--- src/rtl/mux_alu_b.sv ---
// mux_alu_b: ALU operand-B source selector with combinational output F and enabled register copy F_q.
module mux_alu_b #(
    parameter int          WIDTH     = 32,
    parameter int unsigned CONST_VAL = 4
) (
    input  logic [1:0]       seletor,
    input  logic [WIDTH-1:0] I1,
    input  logic [WIDTH-1:0] I2,
    input  logic [WIDTH-1:0] I3,
    output logic [WIDTH-1:0] F,
    input  logic             clk,
    input  logic             reset,
    input  logic             en,
    output logic [WIDTH-1:0] F_q
);
    localparam logic [WIDTH-1:0] K = WIDTH'(CONST_VAL);

    logic [WIDTH-1:0] sel_val;

    // An unknown select yields X in simulation; synthesis folds the check away and falls back to I1.
    always_comb begin
        sel_val = seletor == 2'b11 ? K : seletor == 2'b10 ? I3 : seletor == 2'b01 ? I2 : I1;
        F = (^seletor === 1'bx) ? {WIDTH{1'bx}} : sel_val;
    end

    always_ff @(posedge clk) begin
        if (!reset)
            F_q <= '0;
        else if (en)
            F_q <= F;
    end
endmodule

--- config.mk ---
export PLATFORM = asap7
export DESIGN_NAME = mux_alu_b
export DESIGN_NICKNAME = d
export VERILOG_FILES = /design/src/rtl/mux_alu_b.sv
export SDC_FILE = /design/constraint.sdc
export NUM_CORES = 1
export LEC_CHECK = 0
export ABC_AREA = 1
export BUFFER_PORTS_ARGS = -buffer_cell BUFx2_ASAP7_75t_R
export CORE_AREA = 1.2 1.2 15.1 8.4
export CORNER = TC
export CTS_CLUSTER_DIAMETER = 8
export DETAILED_ROUTE_END_ITERATION = 6
export DIE_AREA = 0 0 16.3 9.6
export PLACE_DENSITY = 0.78
export REMOVE_ABC_BUFFERS = 1
export SLEW_MARGIN = 20
export SYNTH_ARGS = -nofsm -noshare
export SYNTH_HDL_FRONTEND = slang
export SYNTH_SLANG_ARGS = --single-unit
export TNS_END_PERCENT = 1
--- constraint.sdc ---
# times in ps, capacitances in fF
create_clock -name clk -period 150 [get_ports clk]
set_clock_uncertainty 15 [all_clocks]
set_input_delay 7.5 -clock clk [delete_from_list [all_inputs] [get_ports clk]]
set_output_delay 7.5 -clock clk [all_outputs]
set_load 10 [all_outputs]
; Yosys cells after proc, flatten, opt, wreduce, memory -nomap -nowiden
; Cells that the tools add are included.
[op_classes]
n_reduce_logical = 1
muxes = 4
eq_ne = 4
[ops]
columns = operator, n
row1 = 2-to-1 mux 32 bit, 4
row2 = "equality test 2 bit, second input constant", 2
row3 = "equality test 2 x 1 -> 1 bit, second input constant", 1
row4 = XOR reduction 2 bit, 1
row5 = "=== test 1 bit, second input constant", 1
[word_totals]
inputBits = 101
regBits = 32
elab_cells = 10
out_inout_bits = 64

; Longest topological paths before layout
; Gate-level depths: netlist (run 1).
[logic_depth]
depth_word = 5
depth_mapped = 7
mapped_depth_nobuf = 5

; Worst setup path before layout (run 1)
; Ideal clock, no wire load.
[synth_timing]
path_type = input-to-output
from = input port seletor[0]
to = output port F[24]
stages = 7
t_required_ps = 127.5
slack_ps = -41.0
arrival_time_ps = 168.5
path_buffers = 2
path_cell_list = BUFx3 -> INVx3 -> BUFx4f -> NOR3x1 -> NOR2x1 -> NAND2x1 -> INVx1
[synth_between]
elab_chain_len = 5
word_cells_on_any_way = 7
cone_classes = eq/ne (3) / mux (4)
[synth_rtl]
columns = element, line_no
row1 = start: declaration, 6  ; input logic [1:0] seletor,
row2 = equality test 2 x 1 -> 1 bit, 22  ; sel_val = seletor == 2'b11 ? K : seletor == 2'b10 ? I3 : seletor == 2'b01 ? I2 : I1;
row3 = 2-to-1 mux 32 bit (2 in series), 22
row4 = 2-to-1 mux 32 bit (*), 22
row5 = 2-to-1 mux 32 bit (*), 23  ; F = (^seletor === 1'bx) ? {WIDTH{1'bx}} : sel_val;
row6 = end: declaration, 10  ; output logic [WIDTH-1:0] F,
; Mark *: on every way between the ends. The rest lies on a longest branch, timed or not. The select of a mux whose other input is x is not followed.

; Worst setup path in the final report (run 1)
[layout_timing]
from = input port seletor[1]
to = output port F[26]
; The elaborated chain is that of the path after synthesis.

==> results.sh, run 1 <==
export IMPL_dpl_cell_count=625
export IMPL_status="finished with violations"
export IMPL_vias=4153
export IMPL_violations="negative setup slack"
export IMPL_dieWidth_um=16.3
export IMPL_drv_cap=0
export IMPL_hold_end="F_q[28]$_SDFFE_PN0P_"
export IMPL_r2r_cells=3
export IMPL_postSynth_asyncResetShare=0
export IMPL_drtIter0Drc=31
export IMPL_root_buffer="BUFx4"
export IMPL_hp_class="in2reg"
export IMPL_setup_tns_ps=-1834
export IMPL_required_ps=128
export IMPL_yosysSeqAreaShare=0.229
export IMPL_synthFlopType="DFFHQNx1"
export IMPL_port_buffers=164
export IMPL_cts_tree="done"
export IMPL_finalCritPeriodShare=1.27
export IMPL_via_per_inst=5.96
export IMPL_ys_ff_latch=32
export IMPL_hold_path_depth=6
export IMPL_top_regs="F_q x32"
export IMPL_slew_headroom=0.763
export IMPL_dp_hpwl_um=950
export IMPL_cp_max_fo=8
export IMPL_fin_nets=746
export IMPL_gr_total_overflow=0
export IMPL_timing_rr_start="F_q[26]$_SDFFE_PN0P_"
export IMPL_hold_viol_final=0
export IMPL_fin_ws_ps=-39.9
export IMPL_worst_pin_slew_ps=75.8
export IMPL_areaGrowthSynthToFinish_pct=69.6
export IMPL_total_power_mw=1.13
export IMPL_synth_top_area_share=0.229
export IMPL_rsz0062_at_grt="yes"
export IMPL_h_tree_depth=2
export IMPL_grt_pass1_wl_um=2070
export IMPL_grtUsageTotal=0.104
export IMPL_synth_most_common_cell="INVx1"
export IMPL_reg2reg_to="F_q[26]$_SDFFE_PN0P_"
export IMPL_post_synth_num_cell_types=16
export IMPL_grt_pass1_vias=4286
export IMPL_critPathSlowestCell="XNOR2x1"
export IMPL_chipHeight_um=9.60
export IMPL_setup_viol=69
export IMPL_drt_total_wl_um=1310
export IMPL_critPathMaxStageDelay_ps=36
export IMPL_criticalPathCategory="in2out"
export IMPL_numCtsBuffers=5
export IMPL_antenna_cells=0
export IMPL_r2r_slack_ps=8
export IMPL_powerDensity_nw_per_um2=16400
export IMPL_syn_area_um2=40.7
export IMPL_start_util=0.419
export IMPL_synth_common_cells="INVx1, AOI21x1, NAND2x1"
export IMPL_worstPathArrival_ps=167
export IMPL_post_route_min_period_ps=190
export IMPL_ant_nets=0
export IMPL_dp_slack_ps=-58.5
export IMPL_cp_end_kind="primary output"
export IMPL_ir_drop_v=0.00520
export IMPL_path_cells="BUFx12f -> XNOR2x1 -> BUFx6f -> NAND2x1 -> NAND2x1 -> INVx1 -> BUFx6f"
export IMPL_synth_top_cell_by_area="DFFHQNx1"
export IMPL_rows=26
export IMPL_die_area_um2=156
export IMPL_clkTransAtPathRegs_ps=20
export IMPL_ios=165
export IMPL_worstHoldStart="I3[28]"
export IMPL_postSynthAreaPerCell_um2=0.105
export IMPL_drive_above_1_share=0.460
export IMPL_cts_buffer_depth=2
export IMPL_post_drt_wl_per_cell_um=1.88
export IMPL_synth_warning_count=1
export IMPL_cts_sinks=32
export IMPL_gp_congestion=0.556
export IMPL_drc=0
export IMPL_largest_reg_flops=32
export IMPL_instances_no_fill=697
export IMPL_slew_violations=0
export IMPL_core_um2=97.0
export IMPL_firstDrtPassIters=3
export IMPL_clk_latency_ps=53
export IMPL_timing_fmax_mhz=5270
export IMPL_p_leak_nw=61.9
export IMPL_cp_start_kind="input pin"
export IMPL_grt_max_degree=33
export IMPL_regMostFlops="F_q"
export IMPL_synthCells=386
export IMPL_synth_area_leaders="DFFHQNx1, AOI21x1, NAND2x1, NOR3x1, INVx1"
-- placed cells by master (no fill, tap or decap), types with 5 or more instances in the layout --
cell / instances
BUFx2: 157
INVx1: 99
BUFx6f: 80
AOI21x1: 63
NAND2x1: 56
BUFx3: 35
NOR2x1: 33
DFFHQNx1: 32
AO21x1: 32
NOR3x1: 30
NAND2x2: 7
BUFx4: 5
BUFx12f: 5
-- critical path, delay by kind of cell --
| family | cells | cell delay, ps |
|---|---|---|
| and+or+nand+nor | 2 | 30 |
| buffers and inverters | 4 | 87 |
| xor gates and xnor gates | 1 | 36 |
-- routing by layer --
| metal | part of all wire | global-route usage | wire [µm] | vias to the layer above |
|---|---|---|---|---|
| M5 | 0.047 | 0.0262 | 61 | 0 |
| M6 | 0 | 0 | 0 | 0 |
| M3 | 0.43 | 0.196 | 560 | 321 |
| M4 | 0.17 | 0.0671 | 227 | 68 |
| M2 | 0.35 | 0.219 | 457 | 2092 |
| M7 | 0 | 0 | 0 | - |
| M1 | - | - | - | 1672 |
-- power by group --
group          internal [mW]  switching, mW  leakage (nW)
sequential             0.274         0.0106          7.27
combinational          0.292          0.387          53.7
clock                 0.0846         0.0829         0.870
total                  0.651          0.480          61.9
-- repair_timing --
action	in CTS	in global routing
endpoints found under the hold margin	32	0
setup endpoints to repair	64	79
setup buffers	1	0
hold buffers	60	0
pin swaps	33	6
resized for setup	216	7
gates cloned	4	0
-- metrics by stage --
stage	area, µm²	hold WS (ps)	util
3_3_place_gp	57.0	37.7	0.588
6_report	69.0	2.37	0.711
4_1_cts	68.4	1.97	0.705
2_1_floorplan	37.9	-11.0	-
5_1_grt	69.0	4.12	0.711
3_5_place_dp	57.0	38.4	0.588
-- cell type report --
type	count	area (µm²)
sequential	32	9.33
timing repair buffer	279	28.2
tap	52	1.52
clock buffer	7	0.744
fill	467	28.1
multi-input combinational	226	24.6
inverter	101	4.51
-- logic make-up after synthesis --
kind of cell    count (synthesis)  synth area share
buf+inv                       128             0.178
simple gates                  127             0.329
compound gates                 97             0.255
flops                          32             0.229
xor+xnor                        2           0.00825
-- worst max path at each step --
stage               startpoint    end  slack (ps)  cells past startpoint
floorplan           seletor[1]   F[0]        -100                      4
global placement    seletor[0]  F[27]         -58                      8
detailed placement  seletor[0]   F[9]         -59                      8
CTS                 seletor[1]   F[9]         -39                      7
global route        seletor[0]  F[17]         -44                      8
finish              seletor[1]  F[26]         -40                      7
Power figures use the tool's default switching activity.
==> inputs of run 2 (changes only) <==
--- a/config.mk
+++ b/config.mk
@@ -5,14 +5,15 @@
 export SDC_FILE = /design/constraint.sdc
 export NUM_CORES = 1
 export LEC_CHECK = 0
-export ABC_AREA = 1
 export BUFFER_PORTS_ARGS = -buffer_cell BUFx2_ASAP7_75t_R
-export CORE_AREA = 1.2 1.2 15.1 8.4
+export CELL_PAD_IN_SITES_DETAIL_PLACEMENT = 0
+export CELL_PAD_IN_SITES_GLOBAL_PLACEMENT = 1
+export CORE_AREA = 1.2 1.2 16.2 9
 export CORNER = TC
 export CTS_CLUSTER_DIAMETER = 8
 export DETAILED_ROUTE_END_ITERATION = 6
-export DIE_AREA = 0 0 16.3 9.6
-export PLACE_DENSITY = 0.78
+export DIE_AREA = 0 0 17.4 10.2
+export PLACE_DENSITY_LB_ADDON = 0.1
 export REMOVE_ABC_BUFFERS = 1
 export SLEW_MARGIN = 20
 export SYNTH_ARGS = -nofsm -noshare
==> run 2 against run 1 <==
The run still ends with negative setup slack unresolved; power is 18% lower; cell count is 22% lower; global-route usage down 2.8 points; sequential share of layout area up 3.3 points; clock-buffer cell count shrank 2; critical endpoint is now F_q[2]; combinational power down 24%; worst setup slack better by 16 ps; routed wire length fell by 14%; register-to-register slack worse by 24 ps; first-iteration DRC count up 61%; critical path type is now reg2out; synthesized cell count down 35%.
==> results.sh, run 2 <==
export IMPL_synthCells=252
export IMPL_total_power_mw=0.933
export IMPL_top_regs="F_q x32"
export IMPL_ys_ff_latch=32
export IMPL_synth_area_leaders="DFFHQNx1, OA21x2, AO22x2, AO21x1, AND2x2"
export IMPL_ios=165
export IMPL_numCtsBuffers=5
export IMPL_cp_max_fo=2
export IMPL_areaGrowthSynthToFinish_pct=85.9
export IMPL_post_synth_num_cell_types=14
export IMPL_postSynthAreaPerCell_um2=0.119
export IMPL_syn_area_um2=29.9
export IMPL_worstPathArrival_ps=152
export IMPL_instances_no_fill=547
export IMPL_grtUsageTotal=0.0759
export IMPL_setup_viol=65
export IMPL_via_per_inst=6.05
export IMPL_ir_drop_v=0.00375
export IMPL_post_route_util=0.491
export IMPL_drtIter0Drc=50
export IMPL_core_um2=113
export IMPL_cts_sinks=32
export IMPL_layout_common_cells="BUFx2, BUFx6f, OA21x2, AO21x1"
export IMPL_postSynth_asyncResetShare=0
export IMPL_dieWidth_um=17.4
export IMPL_worst_pin_slew_ps=49.3
export IMPL_cts_tree="done"
export IMPL_hold_viol_final=0
export IMPL_synth_warning_count=1
export IMPL_finalCritPeriodShare=1.16
export IMPL_h_tree_depth=2
export IMPL_final_common_cell="BUFx2"
export IMPL_clk_latency_ps=53
export IMPL_firstDrtPassIters=4
export IMPL_grt_max_degree=32
export IMPL_start_util=0.264
export IMPL_synthFlopType="DFFHQNx1"
export IMPL_slew_violations=0
export IMPL_cts_buffer_depth=2
export IMPL_status="finished with violations"
export IMPL_vias=3311
export IMPL_violations="negative setup slack"
export IMPL_p_leak_nw=58.2
export IMPL_gr_total_overflow=0
export IMPL_grt_pass1_wl_um=1650
export IMPL_powerDensity_nw_per_um2=16800
export IMPL_synth_most_common_cell="OA21x2"
export IMPL_cp_end_kind="primary output"
export IMPL_dpl_cell_count=469
export IMPL_dpl_cell_area_um2=43.8
export IMPL_dp_hpwl_um=850
export IMPL_port_buffers=164
export IMPL_fin_nets=594
export IMPL_yosysSeqAreaShare=0.312
export IMPL_drt_total_wl_um=1130
export IMPL_chipHeight_um=10.2
export IMPL_synth_top_cell_by_area="DFFHQNx1"
export IMPL_synth_top_area_share=0.312
export IMPL_grt_pass1_vias=3227
export IMPL_die_area_um2=177
export IMPL_drv_cap=0
export IMPL_fin_ws_ps=-24.0
export IMPL_hp_class="in2reg"
export IMPL_rsz0062_at_grt="yes"
export IMPL_synth_common_cells="OA21x2, INVx1, AO21x1"
export IMPL_timing_fmax_mhz=5750
export IMPL_post_route_min_period_ps=174
export IMPL_slew_headroom=0.846
export IMPL_clkTransAtPathRegs_ps=19
export IMPL_setup_tns_ps=-1079
export IMPL_root_buffer="BUFx4"
export IMPL_drc=0
export IMPL_rows=28
export IMPL_ant_nets=0
export IMPL_antenna_cells=0
export IMPL_criticalPathCategory="reg2out"
export IMPL_post_drt_wl_per_cell_um=2.06
export IMPL_required_ps=128
export IMPL_regMostFlops="F_q"
export IMPL_fillers=642
export IMPL_fin_area_um2=55.5
export IMPL_largest_reg_flops=32
export IMPL_cp_start_kind="register"
export IMPL_drive_above_1_share=0.845
export IMPL_gp_congestion=0.520
[run 2: cell count changes after synthesis, sizes merged, moves of 32 or more]
cell | before | now
NAND2 | 63 | 0
OA21 | 0 | 63
AND2 | 0 | 33
INV | 101 | 35
NOR2 | 33 | 1
AOI21 | 63 | 0
[run 2: layer usage]
metal | part of all wire | track usage | wire (µm) | vias to the layer above
M3 | 0.36 | 0.116 | 405 | 235
M5 | 0.067 | 0.0316 | 76 | 0
M1 | - | - | - | 1339
M7 | 0 | 0 | 0 | -
M2 | 0.43 | 0.175 | 489 | 1645
M4 | 0.14 | 0.0519 | 155 | 92
M6 | 0 | 0 | 0 | 0
[run 2: path summary, 6_finish.rpt]
path              depth (start not counted)            startpoint  slack (ps)              endpoint
setup / recovery                          2   F_q[2]$_SDFFE_PN0P_         -24                F_q[2]
hold / removal                            4                 I1[8]           2   F_q[8]$_SDFFE_PN0P_
setup reg to reg                          5   F_q[2]$_SDFFE_PN0P_         -16   F_q[2]$_SDFFE_PN0P_
hold reg to reg                           3  F_q[16]$_SDFFE_PN0P_          69  F_q[16]$_SDFFE_PN0P_
[run 2: layout make-up]
type | instances | area [µm²] | area share
Tap cell | 56 | 1.63 | 0.0294
Multi-Input combinational cell | 164 | 17.2 | 0.310
Timing Repair Buffer | 255 | 24.9 | 0.448
Clock buffer | 5 | 0.510 | 0.00919
Sequential cell | 32 | 9.33 | 0.168
Inverter | 35 | 1.95 | 0.0352
[run 2: report_power, final]
group	total [mW]	switching (mW)	internal, mW
logic	0.514	0.264	0.250
registers	0.279	0.00779	0.272
clock network	0.140	0.0795	0.0606
total	0.933	0.351	0.582
[run 2: cell families after synthesis]
logic type             Yosys count  share of synthesized area
flip-flops                      32                      0.312
AO/OA/AOI/OAI                  127                      0.463
AND/OR/NAND/NOR                 37                      0.110
buffers and inverters           56                      0.114
[run 2: through the flow]
step                      setup WS [ps]  hold WS [ps]
final                             -24.0          1.85
after global routing              -31.3         0.124
after CTS                         -24.8        0.0304
after detailed placement          -44.5          39.3
after global placement            -43.8          39.2
after floorplan                   -70.1         -5.65
[run 2: critical path, cell delays in order, from the launching register on]
cell and delay (ps):
DFFHQNx1 55, INVx1 16, BUFx6f 24
[run 2: repair_timing]
action | 4_1_cts | 5_1_grt
resized for setup | 218 | 19
setup buffers | 1 | 1
hold buffers | 63 | 5
pin swaps | 14 | 7
endpoints found under the hold margin | 32 | 3
endpoints found under the setup margin | 64 | 65
gates cloned | 3 | 0
